## config.mk

```make
export PLATFORM = ihp-sg13g2
export DESIGN_NAME = vga_timing_gen
export DESIGN_NICKNAME = d
export VERILOG_FILES = /design/src/rtl/vga_pkg.sv /design/src/rtl/vga_sync_counter.sv /design/src/rtl/vga_timing_gen.sv
export SDC_FILE = /design/constraint.sdc
export NUM_CORES = 1
export LEC_CHECK = 0
export ABC_AREA = 1
export CORE_AREA = 35 35 195 198
export DETAILED_ROUTE_END_ITERATION = 12
export DIE_AREA = 0 0 230 233
export DONT_BUFFER_PORTS = 1
export GPL_TIMING_DRIVEN = 1
export HOLD_SLACK_MARGIN = 0.12
export PLACE_DENSITY = 0.6
export SKIP_CTS_REPAIR_TIMING = 1
export SLEW_MARGIN = 20
export SYNTH_ARGS = -nofsm -noshare
export SYNTH_HDL_FRONTEND = slang
export SYNTH_SLANG_ARGS = --single-unit
```

## constraint.sdc

```tcl
create_clock -name clk -period 2.08 [get_ports clk]
set_input_delay 0 -clock clk [delete_from_list [all_inputs] [get_ports clk]]
set_output_delay 0 -clock clk [all_outputs]
set_load 0.02 [all_outputs]
```

## src/rtl/vga_pkg.sv

```systemverilog
// vga_pkg: shared FSM state type, counter widths, sync polarity and the
// bundle of programmable timing fields used by the VGA timing generator.
package vga_pkg;

  localparam int H_CNT_W = 11;
  localparam int V_CNT_W = 9;

  // Both sync outputs are driven to this level inside their pulse window.
  localparam logic SYNC_ACTIVE = 1'b0;

  typedef enum logic [1:0] {
    ST_IDLE = 2'd0,
    ST_RUN  = 2'd1,
    ST_STOP = 2'd2
  } vga_state_e;

  // One frame's worth of timing, held in shadow registers while scanning.
  typedef struct packed {
    logic [10:0] hsync_end;
    logic [7:0]  hpulse_end;
    logic [7:0]  hdata_begin;
    logic [9:0]  hdata_end;
    logic [8:0]  vsync_end;
    logic [2:0]  vpulse_end;
    logic [4:0]  vdata_begin;
    logic [8:0]  vdata_end;
  } vga_timing_t;

endpackage

```

## src/rtl/vga_sync_counter.sv

```systemverilog
// vga_sync_counter: horizontal (clock) and vertical (line) raster counters.
// The horizontal counter wraps after h_end_i clocks and the vertical counter
// advances on every horizontal wrap, wrapping after v_end_i lines.
module vga_sync_counter
  import vga_pkg::*;
(
  input  logic               clk,
  input  logic               reset,
  input  logic               clear_i,
  input  logic               count_en_i,
  input  logic [H_CNT_W-1:0] h_end_i,
  input  logic [V_CNT_W-1:0] v_end_i,
  output logic [H_CNT_W-1:0] h_o,
  output logic [V_CNT_W-1:0] v_o,
  output logic               frame_wrap_o
);

  localparam logic [H_CNT_W:0] H_ONE = {{H_CNT_W{1'b0}}, 1'b1};
  localparam logic [V_CNT_W:0] V_ONE = {{V_CNT_W{1'b0}}, 1'b1};

  logic [H_CNT_W-1:0] h_q, h_d;
  logic [V_CNT_W-1:0] v_q, v_d;
  logic [H_CNT_W:0]   h_end_eff, h_next;
  logic [V_CNT_W:0]   v_end_eff, v_next;
  logic               h_wrap, v_wrap;

  // Wrap detection on one-bit-wider sums; a programmed length of 0 acts as 1.
  always_comb begin
    h_end_eff = (h_end_i == '0) ? H_ONE : {1'b0, h_end_i};
    v_end_eff = (v_end_i == '0) ? V_ONE : {1'b0, v_end_i};
    h_next    = {1'b0, h_q} + H_ONE;
    v_next    = {1'b0, v_q} + V_ONE;
    h_wrap    = (h_next >= h_end_eff);
    v_wrap    = (v_next >= v_end_eff);
  end

  // Next counter values: hold when idle-cleared or not counting.
  always_comb begin
    h_d = h_q;
    v_d = v_q;
    if (clear_i) begin
      h_d = '0;
      v_d = '0;
    end else if (count_en_i) begin
      if (h_wrap) begin
        h_d = '0;
        v_d = v_wrap ? '0 : v_next[V_CNT_W-1:0];
      end else begin
        h_d = h_next[H_CNT_W-1:0];
      end
    end
  end

  // Counter registers.
  always_ff @(posedge clk or posedge reset) begin
    if (reset) begin
      h_q <= '0;
      v_q <= '0;
    end else begin
      h_q <= h_d;
      v_q <= v_d;
    end
  end

  assign h_o          = h_q;
  assign v_o          = v_q;
  assign frame_wrap_o = h_wrap && v_wrap;

endmodule

```

## src/rtl/vga_timing_gen.sv

```systemverilog
// vga_timing_gen: programmable VGA sync/blanking generator that pulls pixels
// from an upstream buffer. Timing inputs are shadowed once per frame.
// Define VGA_TIMING_TESTPAT_EN to build in the colour-bar self-test pattern.
module vga_timing_gen
  import vga_pkg::*;
#(
  parameter int COLOR_WIDTH = 4
) (
  input  logic                     clk,
  input  logic                     reset,
  input  logic                     enable_i,
  input  logic [10:0]              hsync_end_i,
  input  logic [7:0]               hpulse_end_i,
  input  logic [7:0]               hdata_begin_i,
  input  logic [9:0]               hdata_end_i,
  input  logic [8:0]               vsync_end_i,
  input  logic [2:0]               vpulse_end_i,
  input  logic [4:0]               vdata_begin_i,
  input  logic [8:0]               vdata_end_i,
  input  logic                     self_test_i,
  input  logic [3*COLOR_WIDTH-1:0] pixel_data_i,
  input  logic                     pixel_valid_i,
  output logic                     pixel_ready_o,
  output logic                     hsync_o,
  output logic                     vsync_o,
  output logic [COLOR_WIDTH-1:0]   red_o,
  output logic [COLOR_WIDTH-1:0]   green_o,
  output logic [COLOR_WIDTH-1:0]   blue_o,
  output logic                     de_o,
  output logic                     frame_start_o,
  output logic                     underflow_o,
  output logic [H_CNT_W-1:0]       hcount_o,
  output logic [V_CNT_W-1:0]       vcount_o
);

  localparam int RGB_W = 3 * COLOR_WIDTH;

  vga_state_e         state_q, state_d;
  vga_timing_t        timing_q, timing_d, timing_in;
  logic [H_CNT_W-1:0] h_cnt;
  logic [V_CNT_W-1:0] v_cnt;
  logic               frame_wrap;
  logic               running, active, hsync_act, vsync_act;
  logic               pattern_sel;
  logic [RGB_W-1:0]   pattern_rgb;

  logic               hsync_q, hsync_d, vsync_q, vsync_d;
  logic               de_q, de_d, frame_start_q, frame_start_d;
  logic               underflow_q, underflow_d;
  logic [RGB_W-1:0]   rgb_q, rgb_d;
  logic [H_CNT_W-1:0] hcount_q, hcount_d;
  logic [V_CNT_W-1:0] vcount_q, vcount_d;

  vga_sync_counter u_counter (
    .clk          (clk),
    .reset        (reset),
    .clear_i      (!running),
    .count_en_i   (running),
    .h_end_i      (timing_q.hsync_end),
    .v_end_i      (timing_q.vsync_end),
    .h_o          (h_cnt),
    .v_o          (v_cnt),
    .frame_wrap_o (frame_wrap)
  );

  // Scan control: STOP lets the current frame finish unless re-enabled.
  always_comb begin
    state_d = state_q;
    case (state_q)
      ST_IDLE: if (enable_i) state_d = ST_RUN;
      ST_RUN:  if (!enable_i) state_d = ST_STOP;
      ST_STOP: begin
        if (enable_i)        state_d = ST_RUN;
        else if (frame_wrap) state_d = ST_IDLE;
      end
      default: state_d = ST_IDLE;
    endcase
  end

  // Shadow the timing inputs only at scan start and at each frame wrap.
  always_comb begin
    timing_in.hsync_end   = hsync_end_i;
    timing_in.hpulse_end  = hpulse_end_i;
    timing_in.hdata_begin = hdata_begin_i;
    timing_in.hdata_end   = hdata_end_i;
    timing_in.vsync_end   = vsync_end_i;
    timing_in.vpulse_end  = vpulse_end_i;
    timing_in.vdata_begin = vdata_begin_i;
    timing_in.vdata_end   = vdata_end_i;
    timing_d = timing_q;
    if (((state_q == ST_IDLE) && enable_i) || ((state_q != ST_IDLE) && frame_wrap)) begin
      timing_d = timing_in;
    end
  end

  // Region decode from the live counters against the shadowed timing.
  always_comb begin
    running   = (state_q != ST_IDLE);
    hsync_act = running && (h_cnt < H_CNT_W'(timing_q.hpulse_end));
    vsync_act = running && (v_cnt < V_CNT_W'(timing_q.vpulse_end));
    active    = running
                && (h_cnt >= H_CNT_W'(timing_q.hdata_begin))
                && (h_cnt <  H_CNT_W'(timing_q.hdata_end))
                && (v_cnt >= V_CNT_W'(timing_q.vdata_begin))
                && (v_cnt <  timing_q.vdata_end);
  end

`ifdef VGA_TIMING_TESTPAT_EN
  logic [H_CNT_W-1:0] bar_offset;
  logic [2:0]         bar_idx;

  // Eight 64-pixel colour bars counted from the start of the active line.
  always_comb begin
    pattern_sel = self_test_i;
    bar_offset  = h_cnt - H_CNT_W'(timing_q.hdata_begin);
    bar_idx     = 3'(bar_offset >> 6);
    pattern_rgb = {{COLOR_WIDTH{bar_idx[2]}}, {COLOR_WIDTH{bar_idx[1]}},
                   {COLOR_WIDTH{bar_idx[0]}}};
  end
`else
  logic unused_self_test;

  // Without the pattern option the self-test input has no function.
  always_comb begin
    pattern_sel      = 1'b0;
    pattern_rgb      = '0;
    unused_self_test = self_test_i;
  end
`endif

  // The buffer is popped in the same cycle the counters sit in the active area.
  assign pixel_ready_o = active && !pattern_sel;

  // Output stage inputs; a missing pixel blanks RGB but keeps de asserted.
  always_comb begin
    hsync_d       = hsync_act ? SYNC_ACTIVE : ~SYNC_ACTIVE;
    vsync_d       = vsync_act ? SYNC_ACTIVE : ~SYNC_ACTIVE;
    de_d          = active;
    rgb_d         = '0;
    underflow_d   = 1'b0;
    if (active) begin
      if (pattern_sel)        rgb_d = pattern_rgb;
      else if (pixel_valid_i) rgb_d = pixel_data_i;
      else                    underflow_d = 1'b1;
    end
    frame_start_d = (state_q == ST_RUN) && (h_cnt == '0) && (v_cnt == '0);
    hcount_d      = h_cnt;
    vcount_d      = v_cnt;
  end

  // State, shadow and registered video outputs; reset forces idle levels.
  always_ff @(posedge clk or posedge reset) begin
    if (reset) begin
      state_q       <= ST_IDLE;
      timing_q      <= '0;
      hsync_q       <= ~SYNC_ACTIVE;
      vsync_q       <= ~SYNC_ACTIVE;
      de_q          <= 1'b0;
      rgb_q         <= '0;
      frame_start_q <= 1'b0;
      underflow_q   <= 1'b0;
      hcount_q      <= '0;
      vcount_q      <= '0;
    end else begin
      state_q       <= state_d;
      timing_q      <= timing_d;
      hsync_q       <= hsync_d;
      vsync_q       <= vsync_d;
      de_q          <= de_d;
      rgb_q         <= rgb_d;
      frame_start_q <= frame_start_d;
      underflow_q   <= underflow_d;
      hcount_q      <= hcount_d;
      vcount_q      <= vcount_d;
    end
  end

  assign hsync_o       = hsync_q;
  assign vsync_o       = vsync_q;
  assign de_o          = de_q;
  assign red_o         = rgb_q[RGB_W-1 -: COLOR_WIDTH];
  assign green_o       = rgb_q[2*COLOR_WIDTH-1 -: COLOR_WIDTH];
  assign blue_o        = rgb_q[COLOR_WIDTH-1:0];
  assign frame_start_o = frame_start_q;
  assign underflow_o   = underflow_q;
  assign hcount_o      = hcount_q;
  assign vcount_o      = vcount_q;

endmodule
```

## ihp-sg13g2_excerpts/config.mk

```make
# From ihp-sg13g2/config.mk (excerpt)
# The design's config.mk overrides what is set with ?=.
export DONT_USE_CELLS += \
sg13g2_lgcp_1 \
sg13g2_sighold \
sg13g2_slgcp_1 \
sg13g2_dfrbp_2
export IO_PLACER_V ?= Metal2
export IO_PLACER_H ?= Metal3
export CORE_MARGIN ?= 17.5
export PLACE_DENSITY ?= 0.65
export MIN_ROUTING_LAYER    ?= Metal2
export MAX_ROUTING_LAYER    ?= Metal5
```

## ihp-sg13g2_excerpts/tech.lef

```lef
# From ihp-sg13g2/lef/sg13g2_tech.lef (excerpt)
LAYER Metal1
  TYPE ROUTING ;
  DIRECTION HORIZONTAL ;
  PITCH 0.42 ;
  WIDTH 0.16 ;
END Metal1
LAYER Metal2
  TYPE ROUTING ;
  DIRECTION VERTICAL ;
  PITCH 0.48 ;
  WIDTH 0.20 ;
END Metal2
LAYER Metal3
  TYPE ROUTING ;
  DIRECTION HORIZONTAL ;
  PITCH 0.42 ;
  WIDTH 0.20 ;
END Metal3
LAYER Metal4
  TYPE ROUTING ;
  DIRECTION VERTICAL ;
  PITCH 0.48 ;
  WIDTH 0.20 ;
END Metal4
LAYER Metal5
  TYPE ROUTING ;
  DIRECTION HORIZONTAL ;
  PITCH 0.42 ;
  WIDTH 0.20 ;
END Metal5
# From ihp-sg13g2/lef/sg13g2_stdcell.lef (excerpt)
SITE CoreSite
  CLASS CORE ;
  SIZE 0.48 BY 3.78 ;
END CoreSite
```

## ihp-sg13g2_excerpts/setRC.tcl

```tcl
# From ihp-sg13g2/setRC.tcl (excerpt)
# kohm/um and pF/um, for estimates until the routed wires are extracted.
set_layer_rc -layer Metal2 -resistance 2.53519E-03 -capacitance 1.69121E-04
set_layer_rc -layer Metal3 -resistance 1.54329E-03 -capacitance 1.82832E-04
set_layer_rc -layer Metal4 -resistance 6.31424E-04 -capacitance 1.66454E-04
set_layer_rc -layer Metal5 -resistance 6.84051E-04 -capacitance 8.57431E-05
set_wire_rc -signal -resistance 2.07259E-03 -capacitance 1.73072E-04
set_wire_rc -clock -resistance 2.48603E-03 -capacitance 1.44812E-04
```

## ihp-sg13g2_excerpts/cells.lib

```liberty
/* Excerpt of the cell library that the flow read, with its values unchanged. Cells: for some kinds
   of gate, the type with the most instances after synthesis of the first run. Some cells of the
   worst setup path after synthesis of the first run are included. Some of that path's arcs have
   their delay table, with only the index points near the path's slews and loads. Other cells,
   attributes and tables are omitted. */
/* ihp-sg13g2/lib/sg13g2_stdcell_typ_1p20V_25C.lib */
library (sg13g2_stdcell_typ_1p20V_25C) {
  delay_model : table_lookup;
  capacitive_load_unit (1,pf);
  leakage_power_unit : "1pW";
  time_unit : "1ns";
  voltage_unit : "1V";
  input_threshold_pct_fall : 50;
  input_threshold_pct_rise : 50;
  nom_temperature : 25;
  nom_voltage : 1.2;
  output_threshold_pct_fall : 50;
  output_threshold_pct_rise : 50;
  slew_lower_threshold_pct_fall : 20;
  slew_lower_threshold_pct_rise : 20;
  slew_upper_threshold_pct_fall : 80;
  slew_upper_threshold_pct_rise : 80;
  operating_conditions (sg13g2_stdcell_typ_1p20V_25C) {
    process : 1;
    temperature : 25;
    voltage : 1.2;
  }
  lu_table_template (TIMING_DELAY_7x7ds1) {
    variable_1 : input_net_transition;
    variable_2 : total_output_net_capacitance;
  }
  cell (sg13g2_buf_8) {
    area : 23.5872;
    pin (X) {
      direction : "output";
      function : "A";
      timing () {
        related_pin : "A";
        timing_sense : positive_unate;
        timing_type : combinational;
        cell_fall (TIMING_DELAY_7x7ds1) {
          index_1 ("0.0186, 0.0966, 0.174");
          index_2 ("0.001, 0.1872, 0.312");
          values ( \
            "0.0630408, 0.128584, 0.164302", \
            "0.100198, 0.166951, 0.202729", \
            "0.124937, 0.193854, 0.229647" \
          );
        }
      }
    }
    pin (A) {
      direction : "input";
      capacitance : 0.00856578;
    }
  }
  cell (sg13g2_dfrbpq_1) {
    area : 48.9888;
    cell_leakage_power : 510.516;
    pin (Q) {
      direction : "output";
      function : "IQ";
      timing () {
        related_pin : "CLK";
        timing_sense : non_unate;
        timing_type : rising_edge;
        cell_rise (TIMING_DELAY_7x7ds1) {
          index_1 ("0.0186, 0.0966, 0.174");
          index_2 ("0.001, 0.0234");
          values ( \
            "0.156312, 0.221556", \
            "0.193883, 0.259702", \
            "0.219552, 0.28525" \
          );
        }
      }
    }
    pin (CLK) {
      direction : "input";
      capacitance : 0.00276968;
    }
    pin (D) {
      direction : "input";
      capacitance : 0.00141962;
    }
    pin (RESET_B) {
      direction : "input";
      capacitance : 0.00508666;
    }
    ff (IQ,IQN) {
      clear : "RESET_B'";
      clocked_on : "CLK";
      next_state : "D";
    }
  }
  cell (sg13g2_inv_1) {
    area : 5.4432;
    cell_leakage_power : 63.0032;
    pin (Y) {
      direction : "output";
      function : "!(A)";
    }
    pin (A) {
      direction : "input";
      capacitance : 0.00286745;
    }
  }
  cell (sg13g2_nand2_1) {
    area : 7.2576;
    pin (Y) {
      direction : "output";
      function : "!(A*B)";
      timing () {
        related_pin : "B";
        timing_sense : negative_unate;
        timing_type : combinational;
        cell_fall (TIMING_DELAY_7x7ds1) {
          index_1 ("0.0186, 0.0966, 0.174");
          index_2 ("0.001, 0.0234");
          values ( \
            "0.0350609, 0.128175", \
            "0.0596944, 0.16506", \
            "0.0739712, 0.196359" \
          );
        }
      }
    }
    pin (A) {
      direction : "input";
      capacitance : 0.00288593;
    }
    pin (B) {
      direction : "input";
      capacitance : 0.00297812;
    }
  }
  cell (sg13g2_nand2_2) {
    area : 10.8864;
    cell_leakage_power : 160.595;
    pin (Y) {
      direction : "output";
      function : "!(A*B)";
      timing () {
        related_pin : "A";
        timing_sense : negative_unate;
        timing_type : combinational;
        cell_fall (TIMING_DELAY_7x7ds1) {
          index_1 ("0.0186, 0.0966");
          index_2 ("0.001, 0.0468, 0.078");
          values ( \
            "0.027759, 0.128487, 0.194985", \
            "0.0486642, 0.169885, 0.237191" \
          );
        }
      }
    }
    pin (A) {
      direction : "input";
      capacitance : 0.00559162;
    }
    pin (B) {
      direction : "input";
      capacitance : 0.00571313;
    }
  }
  cell (sg13g2_nand3_1) {
    area : 9.072;
    pin (Y) {
      direction : "output";
      function : "!(A*B*C)";
      timing () {
        related_pin : "C";
        timing_sense : negative_unate;
        timing_type : combinational;
        cell_fall (TIMING_DELAY_7x7ds1) {
          index_1 ("0.0186, 0.0966, 0.174");
          index_2 ("0.001, 0.0234");
          values ( \
            "0.0571511, 0.192513", \
            "0.0828929, 0.223763", \
            "0.099889, 0.250183" \
          );
        }
      }
    }
    pin (A) {
      direction : "input";
      capacitance : 0.00287977;
    }
    pin (B) {
      direction : "input";
      capacitance : 0.00300949;
    }
    pin (C) {
      direction : "input";
      capacitance : 0.00297917;
    }
  }
  cell (sg13g2_nor2_1) {
    area : 7.2576;
    cell_leakage_power : 82.9235;
    pin (Y) {
      direction : "output";
      function : "!(A+B)";
    }
    pin (A) {
      direction : "input";
      capacitance : 0.00304068;
    }
    pin (B) {
      direction : "input";
      capacitance : 0.00291906;
    }
  }
  cell (sg13g2_nor2_2) {
    area : 10.8864;
    pin (Y) {
      direction : "output";
      function : "!(A+B)";
      timing () {
        related_pin : "B";
        timing_sense : negative_unate;
        timing_type : combinational;
        cell_fall (TIMING_DELAY_7x7ds1) {
          index_1 ("0.0186, 0.0966, 0.174");
          index_2 ("0.001, 0.0234");
          values ( \
            "0.0197571, 0.0476104", \
            "0.0386333, 0.0870498", \
            "0.0485818, 0.112864" \
          );
        }
      }
    }
    pin (A) {
      direction : "input";
      capacitance : 0.00580332;
    }
    pin (B) {
      direction : "input";
      capacitance : 0.00560432;
    }
  }
}
```

* Cells and area after synthesis of the first run, for the excerpt's cell types *
cells by type
  cell                           number  total area (um^2)
  nand2_2                        124     1349.9
  dfrbpq_1                       122     5976.6
  nand3_1                        81      734.8
  nand2_1                        74      537.1
  nor2_1                         52      377.4
  inv_1                          49      266.7
  nor2_2                         6       65.3
  buf_8                          4       94.3
  types not in the excerpt (18)  156     1866.0
  all cells                      668     11268.2

* Cell delays on the worst setup path before layout of the first run *
No wires, ideal clock.

launch
  kind = flip-flop to flip-flop
  launch clock arrival = 0.0000 ns

arc by arc
  cell      arc       edge in and out  slew at the input (ns)  fanout  output load (pF)  arc delay (ns)  output arrival (ns)
  dfrbpq_1  CLK -> Q  rise -> rise     0.0000                  6       0.0193            0.2006          0.2006
  nand3_1   C -> Y    rise -> fall     0.0875                  2       0.0105            0.1395          0.3401
  nor2_2    B -> Y    fall -> rise     0.1160                  3       0.0110            0.0927          0.4329
  nand3_1   A -> Y    rise -> fall     0.0784                  3       0.0095            0.1186          0.5514
  nand2b_1  A_N -> Y  fall -> fall     0.1088                  2       0.0073            0.1251          0.6766
  nand2b_1  A_N -> Y  fall -> fall     0.0610                  2       0.0083            0.1117          0.7883
  nand2_2   A -> Y    fall -> rise     0.0694                  3       0.0091            0.0470          0.8353
  nor2_1    B -> Y    rise -> fall     0.0382                  1       0.0055            0.0388          0.8741
  nor2_2    B -> Y    fall -> rise     0.0313                  1       0.0031            0.0410          0.9151
  nand2_1   B -> Y    rise -> fall     0.0334                  2       0.0059            0.0606          0.9757
  nand2_1   A -> Y    fall -> rise     0.0475                  1       0.0058            0.0458          1.0215
  nor2_2    B -> Y    rise -> fall     0.0439                  1       0.0084            0.0373          1.0588
  buf_8     A -> X    fall -> fall     0.0428                  10      0.0312            0.0852          1.1440
  nor2_2    B -> Y    fall -> rise     0.0280                  1       0.0039            0.0424          1.1865
  buf_4     A -> X    rise -> rise     0.0358                  10      0.0313            0.1049          1.2913
  nand2_2   B -> Y    rise -> fall     0.0484                  1       0.0168            0.0787          1.3700
  buf_16    A -> X    fall -> fall     0.0631                  9       0.1091            0.1037          1.4737
  buf_16    A -> X    fall -> fall     0.0374                  10      0.0550            0.0817          1.5554
  nand2_2   A -> Y    fall -> rise     0.0268                  1       0.0057            0.0294          1.5848
  nand2_2   A -> Y    rise -> fall     0.0316                  1       0.0014            0.0322          1.6170

end of the path
  arrival = 1.6170 ns
  data required time = 1.9622 ns
  slack = 0.3451 ns

==> results of run 1 <==
==> synth_stat cells (2+ instances only) <==
cell type  number  area share, %
nand2_1        74            4.8
and2_1          3           0.24
a22oi_1        28            2.7
nor4_1          3           0.29
nand4_1         2           0.19
a21oi_1        18            1.4
dfrbpq_1      122             53
xnor2_1        11            1.4
nor3_1          7           0.56
nor2b_1        17            1.4
nand3_1        81            6.5
nand2b_1       11           0.89
buf_2          10           0.81
o21ai_1        23            1.9
nor2_1         52            3.3
buf_16          8            3.2
inv_1          49            2.4
buf_4           7           0.90
buf_8           4           0.84
nand2_2       124             12
nor2_2          6           0.58
buf_1           4           0.26
==> routing by layer <==
layer	vias up	track usage [%]	wire length, um
Metal5	-	0	0
Metal4	0	0	499
Metal3	108	9.66	10700
Metal2	2316	14.8	14300
Metal1	2703	-	-
==> area by class of cell <==
class,instances,area share [%]
inverters,50,1.92
clock inverters,6,0.221
clock buffers,49,10.2
flip-flops and latches,122,40.4
repair buffers,198,17.9
multi-input cells,463,29.4
==> per-stage QoR <==
step                      utilization [%]  instance area [um2]  setup TNS (ns)  hold slack, ns
after global placement               44.2                11200               0          0.0580
after floorplan                         -                11300               0          0.0559
after detailed placement             44.2                11200               0          0.0581
after CTS                            50.2                12700               0          -0.335
final                                58.3                14800               0           0.131
after global routing                 58.3                14800          -0.168           0.113
==> state kept, by name, summed over array words and instances, names as in the netlist <==
signal,count
vcount_o,9
u_counter.v_o,9
de_o,1
state_q,2
vsync_o,1
frame_start_o,1
timing_q,63
rgb_q,12
u_counter.h_o,11
hsync_o,1
hcount_o,11
underflow_o,1
==> critical path, stage by stage, from the launching register on <==
cell	delay, ns
dfrbpq_1	0.18
nand3_1	0.14
nor2_2	0.09
nand4_1	0.15
nor2_2	0.11
nand2_2	0.08
xnor2_1	0.13
buf_1	0.09
a22oi_1	0.09
nand2_2	0.09
nand3_1	0.06
buf_4	0.11
buf_4	0.13
buf_2	0.14
nand3_1	0.15
nand2_1	0.07
==> logic make-up after synthesis <==
logic type,Yosys count,share of synthesized area (%)
simple gates,382,31.0
flops,122,53.0
xor+xnor,11,1.42
buf+inv,83,8.45
compound gates,70,6.11
==> worst max-delay path by stage <==
stage | cells after the start | startpoint | to | slack [ns]
after floorplan | 19 | u_counter.v_o[2]$_DFFE_PP0P_ | timing_q[54]$_DFFE_PP0P_ | 0.35
after global placement | 20 | u_counter.h_o[1]$_DFF_PP0_ | timing_q[5]$_DFFE_PP0P_ | 0.13
after detailed placement | 16 | u_counter.v_o[1]$_DFFE_PP0P_ | timing_q[51]$_DFFE_PP0P_ | 0.08
after CTS | 16 | u_counter.v_o[1]$_DFFE_PP0P_ | timing_q[51]$_DFFE_PP0P_ | 0.06
after global routing | 15 | u_counter.h_o[2]$_DFF_PP0_ | timing_q[41]$_DFFE_PP0P_ | -0.02
final | 15 | u_counter.h_o[2]$_DFF_PP0_ | timing_q[51]$_DFFE_PP0P_ | 0.16
==> power by group through the flow <==
stage / clock [W] / sequential (W) / combinational [W]
6_report: 0.00317 / 0.00459 / 0.00173
5_1_grt: 0.00333 / 0.00466 / 0.00193
4_1_cts: 0.00319 / 0.00459 / 0.00153
3_5_place_dp: 0 / 0.00461 / 0.00152
3_3_place_gp: 0 / 0.00460 / 0.00147
2_1_floorplan: 0 / 0.00448 / 0.00133
==> impl_metrics.toml, run 1 <==
[status]
status = "complete, but fails checks"
violations = "fanout limit"

[critical_path]
rr_startpoint = "u_counter.h_o[2]$_DFF_PP0_"
r2r_end = "timing_q[51]$_DFFE_PP0P_"
rr_worst_depth = 15
crit_arrival_ns = 2.18
crit_type = "reg2reg"
rrSetupSlack_ns = 0.16
cp_max_fo = 8
worst_ep_required_time_ns = 2.33
worstSetupStartpointType = "register"
crit_path_end_kind = "register"

[drt]
via_count = 5127
drt_iter0_drc = 235
viasPerCell = 5.77
drc = 0
routed_wl_um = 25500
first_pass_iters = 4
drt-wirelength-per-cell_um = 28.7
final_antenna_net_count = 0

[layout]
register_area_um2 = 5980
nets = 964
syn_to_final_growth_pct = 31.3
fin_cells = 888
layout-drive-gt1-share_pct = 25.6
n_fill_cell = 1301
final_common_cell = "nand2_2"
mostFrequentLayoutCells = "nand2_2, dfrbpq_1, dlygate4sd3_1"
multi_input_area_um2 = 4350
diodes = 0

[synth]
synth_seq_cells = 122
synth_ff_type = "dfrbpq_1"
seq_area_frac_synth_pct = 53.0
syn_nets = 748
netlist_area_um2 = 11300
syn_inst = 668
ys_warn_count = 1
avgSynthCellArea_um2 = 16.9
ys_types = 26

[job]
cap_violations = 0

[clock_tree]
clockBufferDepth = 3
tritoncts = "built"
clkTransAtPathRegs_ns = 0.03
clock_latency_ns = 0.38
numCtsBuffers = 49
clock_sinks = 122
htree_levels = 5
clock-root-buffer = "buf_8"

[global_route]
grt_max_degree = 17
grtUsageTotal_pct = 6.00
grt_pass1_vias = 4965
grt_overflow = 0
grt_pass1_wl_um = 35800
antenna_found_initial = 0

[timing]
fanout_violations = 1
finalCritPeriodShare_pct = 92.5
max_freq_mhz = 520
final_hold_viol_count = 0
worst_slew_pin_slew_ns = 0.252
worst_slack_ns = 0.156
setup_viol = 0
min_period_ns = 1.92
drv_slew = 0
skew_ns = 0.0155
rsz0062_at_grt = "true"
slew_headroom_pct = 89.9

[power_and_ir_drop]
p_switching_w = 0.00223
power_frac_clock_pct = 33.4
internal_power_w = 0.00727
power.leakage_nw = 797
p_sw_share_pct = 23.5
ir_drop_uv = 7420
combPwrFrac_pct = 18.3
seqPwrFrac_pct = 48.3
power.density_nw_per_um2 = 642
fin_total_pwr_w = 0.00950

[min_path]
hold_start = "vsync_end_i[2]"
hold_end = "timing_q[19]$_DFFE_PP0P_"
holdCritPathClass = "in2reg"
whs_path_depth = 3

[floorplan]
die_h_um = 233
ioPinCount = 118
start_util_pct = 44.4
fp-row-count = 42
coreArea_um2 = 25400
n_tap_cell = 0
die_width_um = 230
die_area_um2 = 53600

[placed_design]
dp_slack_ns = 0.0775
io_buffers = 0
routabilityCongestion = 0.536
dp_cells = 711
hpwl_um = 19200
Note: power is estimated with default switching activity, not from simulation.
==> run 2: changes to the inputs <==
--- a/config.mk
+++ b/config.mk
@@ -6,13 +6,14 @@
 export NUM_CORES = 1
 export LEC_CHECK = 0
 export ABC_AREA = 1
-export CORE_AREA = 35 35 195 198
+export CORE_AREA = 35 35 180 183
+export CTS_CLUSTER_DIAMETER = 200
 export DETAILED_ROUTE_END_ITERATION = 12
-export DIE_AREA = 0 0 230 233
+export DIE_AREA = 0 0 215 218
 export DONT_BUFFER_PORTS = 1
 export GPL_TIMING_DRIVEN = 1
 export HOLD_SLACK_MARGIN = 0.12
-export PLACE_DENSITY = 0.6
+export PLACE_DENSITY = 0.71
 export SKIP_CTS_REPAIR_TIMING = 1
 export SLEW_MARGIN = 20
 export SYNTH_ARGS = -nofsm -noshare
==> constraint.sdc (replaced) <==
create_clock -name clk -period 2.08 [get_ports clk]
set_input_delay 0 -clock clk [delete_from_list [all_inputs] [get_ports clk]]
set_output_delay 0 -clock clk [all_outputs]
set_load 0.01 [all_outputs]
==> run 2 against run 1 <==
Against the previous run: the run still ends with fanout limit unresolved; power fell by 0.38%; highest routed layer is now Metal5; die area fell by 13%; fmax fell by 1.1%; sequential share of layout area rose by 0.51 points; cell area fell by 1.2%; critical path type unchanged; count of clock-buffer cells in the layout did not move; sequential cell count did not move; clock skew fell by 0.0069 ns; utilization rose by 12 points.
==> impl_metrics.toml, run 2 (synthesis results as in run 1) <==
[drt]
final_antenna_net_count = 0
drt_iter0_drc = 252
drt-metal2-wl_um = 14000
routed_wl_um = 25400
metal3_length_um = 10500
first_pass_iters = 4
viasPerCell = 5.90
wl_metal4_um = 868
via_count = 5165
drt-wirelength-per-cell_um = 29.0
drc = 0

[min_path]
whs_path_depth = 3
hold_end = "timing_q[23]$_DFFE_PP0P_"
holdCritPathClass = "in2reg"
hold_start = "vsync_end_i[6]"

[floorplan]
ioPinCount = 118
n_tap_cell = 0
die_width_um = 215
die_area_um2 = 46900
coreArea_um2 = 20800
start_util_pct = 54.1
fp-row-count = 38
die_h_um = 218

[global_route]
grtUsageTotal_pct = 6.56
grt_max_degree = 17
grt_pass1_wl_um = 34500
grt_overflow = 0
grt_pass1_vias = 4796
antenna_found_initial = 0

[critical_path]
cp_slowest_cell = "dfrbpq_2"
crit_family = "simple AND/OR/NAND/NOR gates"
worstSetupStartpointType = "register"
crit_chain = "nand3_1, nor2_2, nand3_1, nand2b_1, xnor2_1, a22oi_1, nand2_1, nand2_1, nand2_1, nor2_2, nor2_2, buf_8, nand2_2, buf_4, buf_4, nand2_2, nand2_2"
rrSetupSlack_ns = 0.14
crit_path_end_kind = "register"
worst_ep_required_time_ns = 2.32
max_stage_delay_ns = 0.21
crit_arrival_ns = 2.19
crit_type = "reg2reg"
rr_worst_depth = 17
rr_startpoint = "u_counter.v_o[1]$_DFFE_PP0P_"
cp_max_fo = 8
r2r_end = "timing_q[17]$_DFFE_PP0P_"
path_buf_inv = 3

[placed_design]
place_area_um2 = 11200
routabilityCongestion = 0.553
dp_cells = 707
hpwl_um = 18500
io_buffers = 0

[layout]
n_fill_cell = 882
syn_to_final_growth_pct = 29.8
top_regs = "timing_q: 63 flops, rgb_q: 12 flops"
diodes = 0
top_register = "timing_q"
mostFrequentLayoutCells = "nand2_2, dfrbpq_1, dlygate4sd3_1"
final_common_cell = "nand2_2"
utilization_pct = 70.2
fin_cells = 875
postLayoutCellArea_um2 = 14600
layout-drive-gt1-share_pct = 24.9
nets = 951
largest_register_ffs = 63

[power_and_ir_drop]
p_switching_w = 0.00221
power_frac_clock_pct = 33.7
power.density_nw_per_um2 = 647
seqPwrFrac_pct = 48.4
p_sw_share_pct = 23.4
internal_power_w = 0.00725
power.leakage_nw = 533
ir_drop_uv = 9600
combPwrFrac_pct = 17.9

[timing]
min_period_ns = 1.94
setup_tns_ns = 0
skew_ns = 0.00866
worst_slew_pin_slew_ns = 0.245
final_hold_viol_count = 0
max_freq_mhz = 514
drv_slew = 0
setup_viol = 0
fanout_violations = 1
hold-worst-slack_ns = 0.132
finalCritPeriodShare_pct = 93.5
slew_headroom_pct = 90.2

[clock_tree]
clock_sinks = 122
clock-root-buffer = "buf_8"
clkTransAtPathRegs_ns = 0.02
clockBufferDepth = 3
tritoncts = "built"
numCtsBuffers = 49
htree_levels = 5
clock_latency_ns = 0.37

[status]
status = "complete, but fails checks"
violations = "fanout limit"

[job]
cap_violations = 0
run 2: cell types whose count changed in the layout (fill, tap and decap cells not counted), moves of 2 or more:
cell	previous run	this run
buf_4	12	7
dlygate4sd3_1	109	104
inv_1	51	54
buf_1	50	48
buf_2	21	19
dfrbpq_1	121	119
dfrbpq_2	1	3
inv_2	4	2
nor2_1	50	52
nor2_2	8	6
run 2: cell type report:
cell class | instances | area (um2) | share of cell area (%)
clock buffers | 49 | 1500 | 10.3
clock inverters | 6 | 32.7 | 0.223
flip-flops and latches | 122 | 5980 | 40.9
repair buffers | 185 | 2490 | 17.0
multi-input cells | 463 | 4340 | 29.7
inverters | 50 | 276 | 1.89
run 2: power by group through the flow:
stage	sequential, W	combinational [W]	clock (W)
floorplan	0.00446	0.00132	0
global placement	0.00459	0.00143	0
detailed placement	0.00460	0.00148	0
CTS	0.00459	0.00149	0.00320
global route	0.00465	0.00187	0.00333
finish	0.00458	0.00169	0.00319
run 2: worst register-to-register path: stages, from the launching register on:
cell	delay, ns
dfrbpq_2	0.21
nand3_1	0.14
nor2_2	0.10
nand3_1	0.14
nand2b_1	0.15
xnor2_1	0.15
a22oi_1	0.10
nand2_1	0.07
nand2_1	0.05
nand2_1	0.06
nor2_2	0.09
nor2_2	0.06
buf_8	0.09
nand2_2	0.07
buf_4	0.12
buf_4	0.13
nand2_2	0.06
nand2_2	0.03
run 2: per-stage QoR:
stage	power (W)	setup WS, ns
2_1_floorplan	0.00578	0.345
3_3_place_gp	0.00602	0.121
3_5_place_dp	0.00608	0.0740
4_1_cts	0.00928	0.0442
5_1_grt	0.00985	-0.0504
6_report	0.00946	0.135
run 2: how the worst max path moves through the flow:
stage                            startpoint                       end  slack [ns]  depth (start not counted)
2_1_floorplan  u_counter.v_o[2]$_DFFE_PP0P_  timing_q[54]$_DFFE_PP0P_        0.35                         19
4_1_cts        u_counter.v_o[1]$_DFFE_PP0P_  timing_q[41]$_DFFE_PP0P_        0.04                         15
6_report       u_counter.v_o[1]$_DFFE_PP0P_  timing_q[17]$_DFFE_PP0P_        0.14                         17
5_1_grt        u_counter.v_o[1]$_DFFE_PP0P_  timing_q[17]$_DFFE_PP0P_       -0.05                         17
3_3_place_gp   u_counter.v_o[2]$_DFFE_PP0P_  timing_q[41]$_DFFE_PP0P_        0.12                         15
3_5_place_dp   u_counter.v_o[1]$_DFFE_PP0P_  timing_q[41]$_DFFE_PP0P_        0.07                         15
run 2: routing by layer:
layer | GRT usage [%] | share of wire (%)
Metal5 | 0 | 0.091
Metal4 | 0.0549 | 3.4
Metal3 | 10.7 | 41
Metal2 | 16.0 | 55
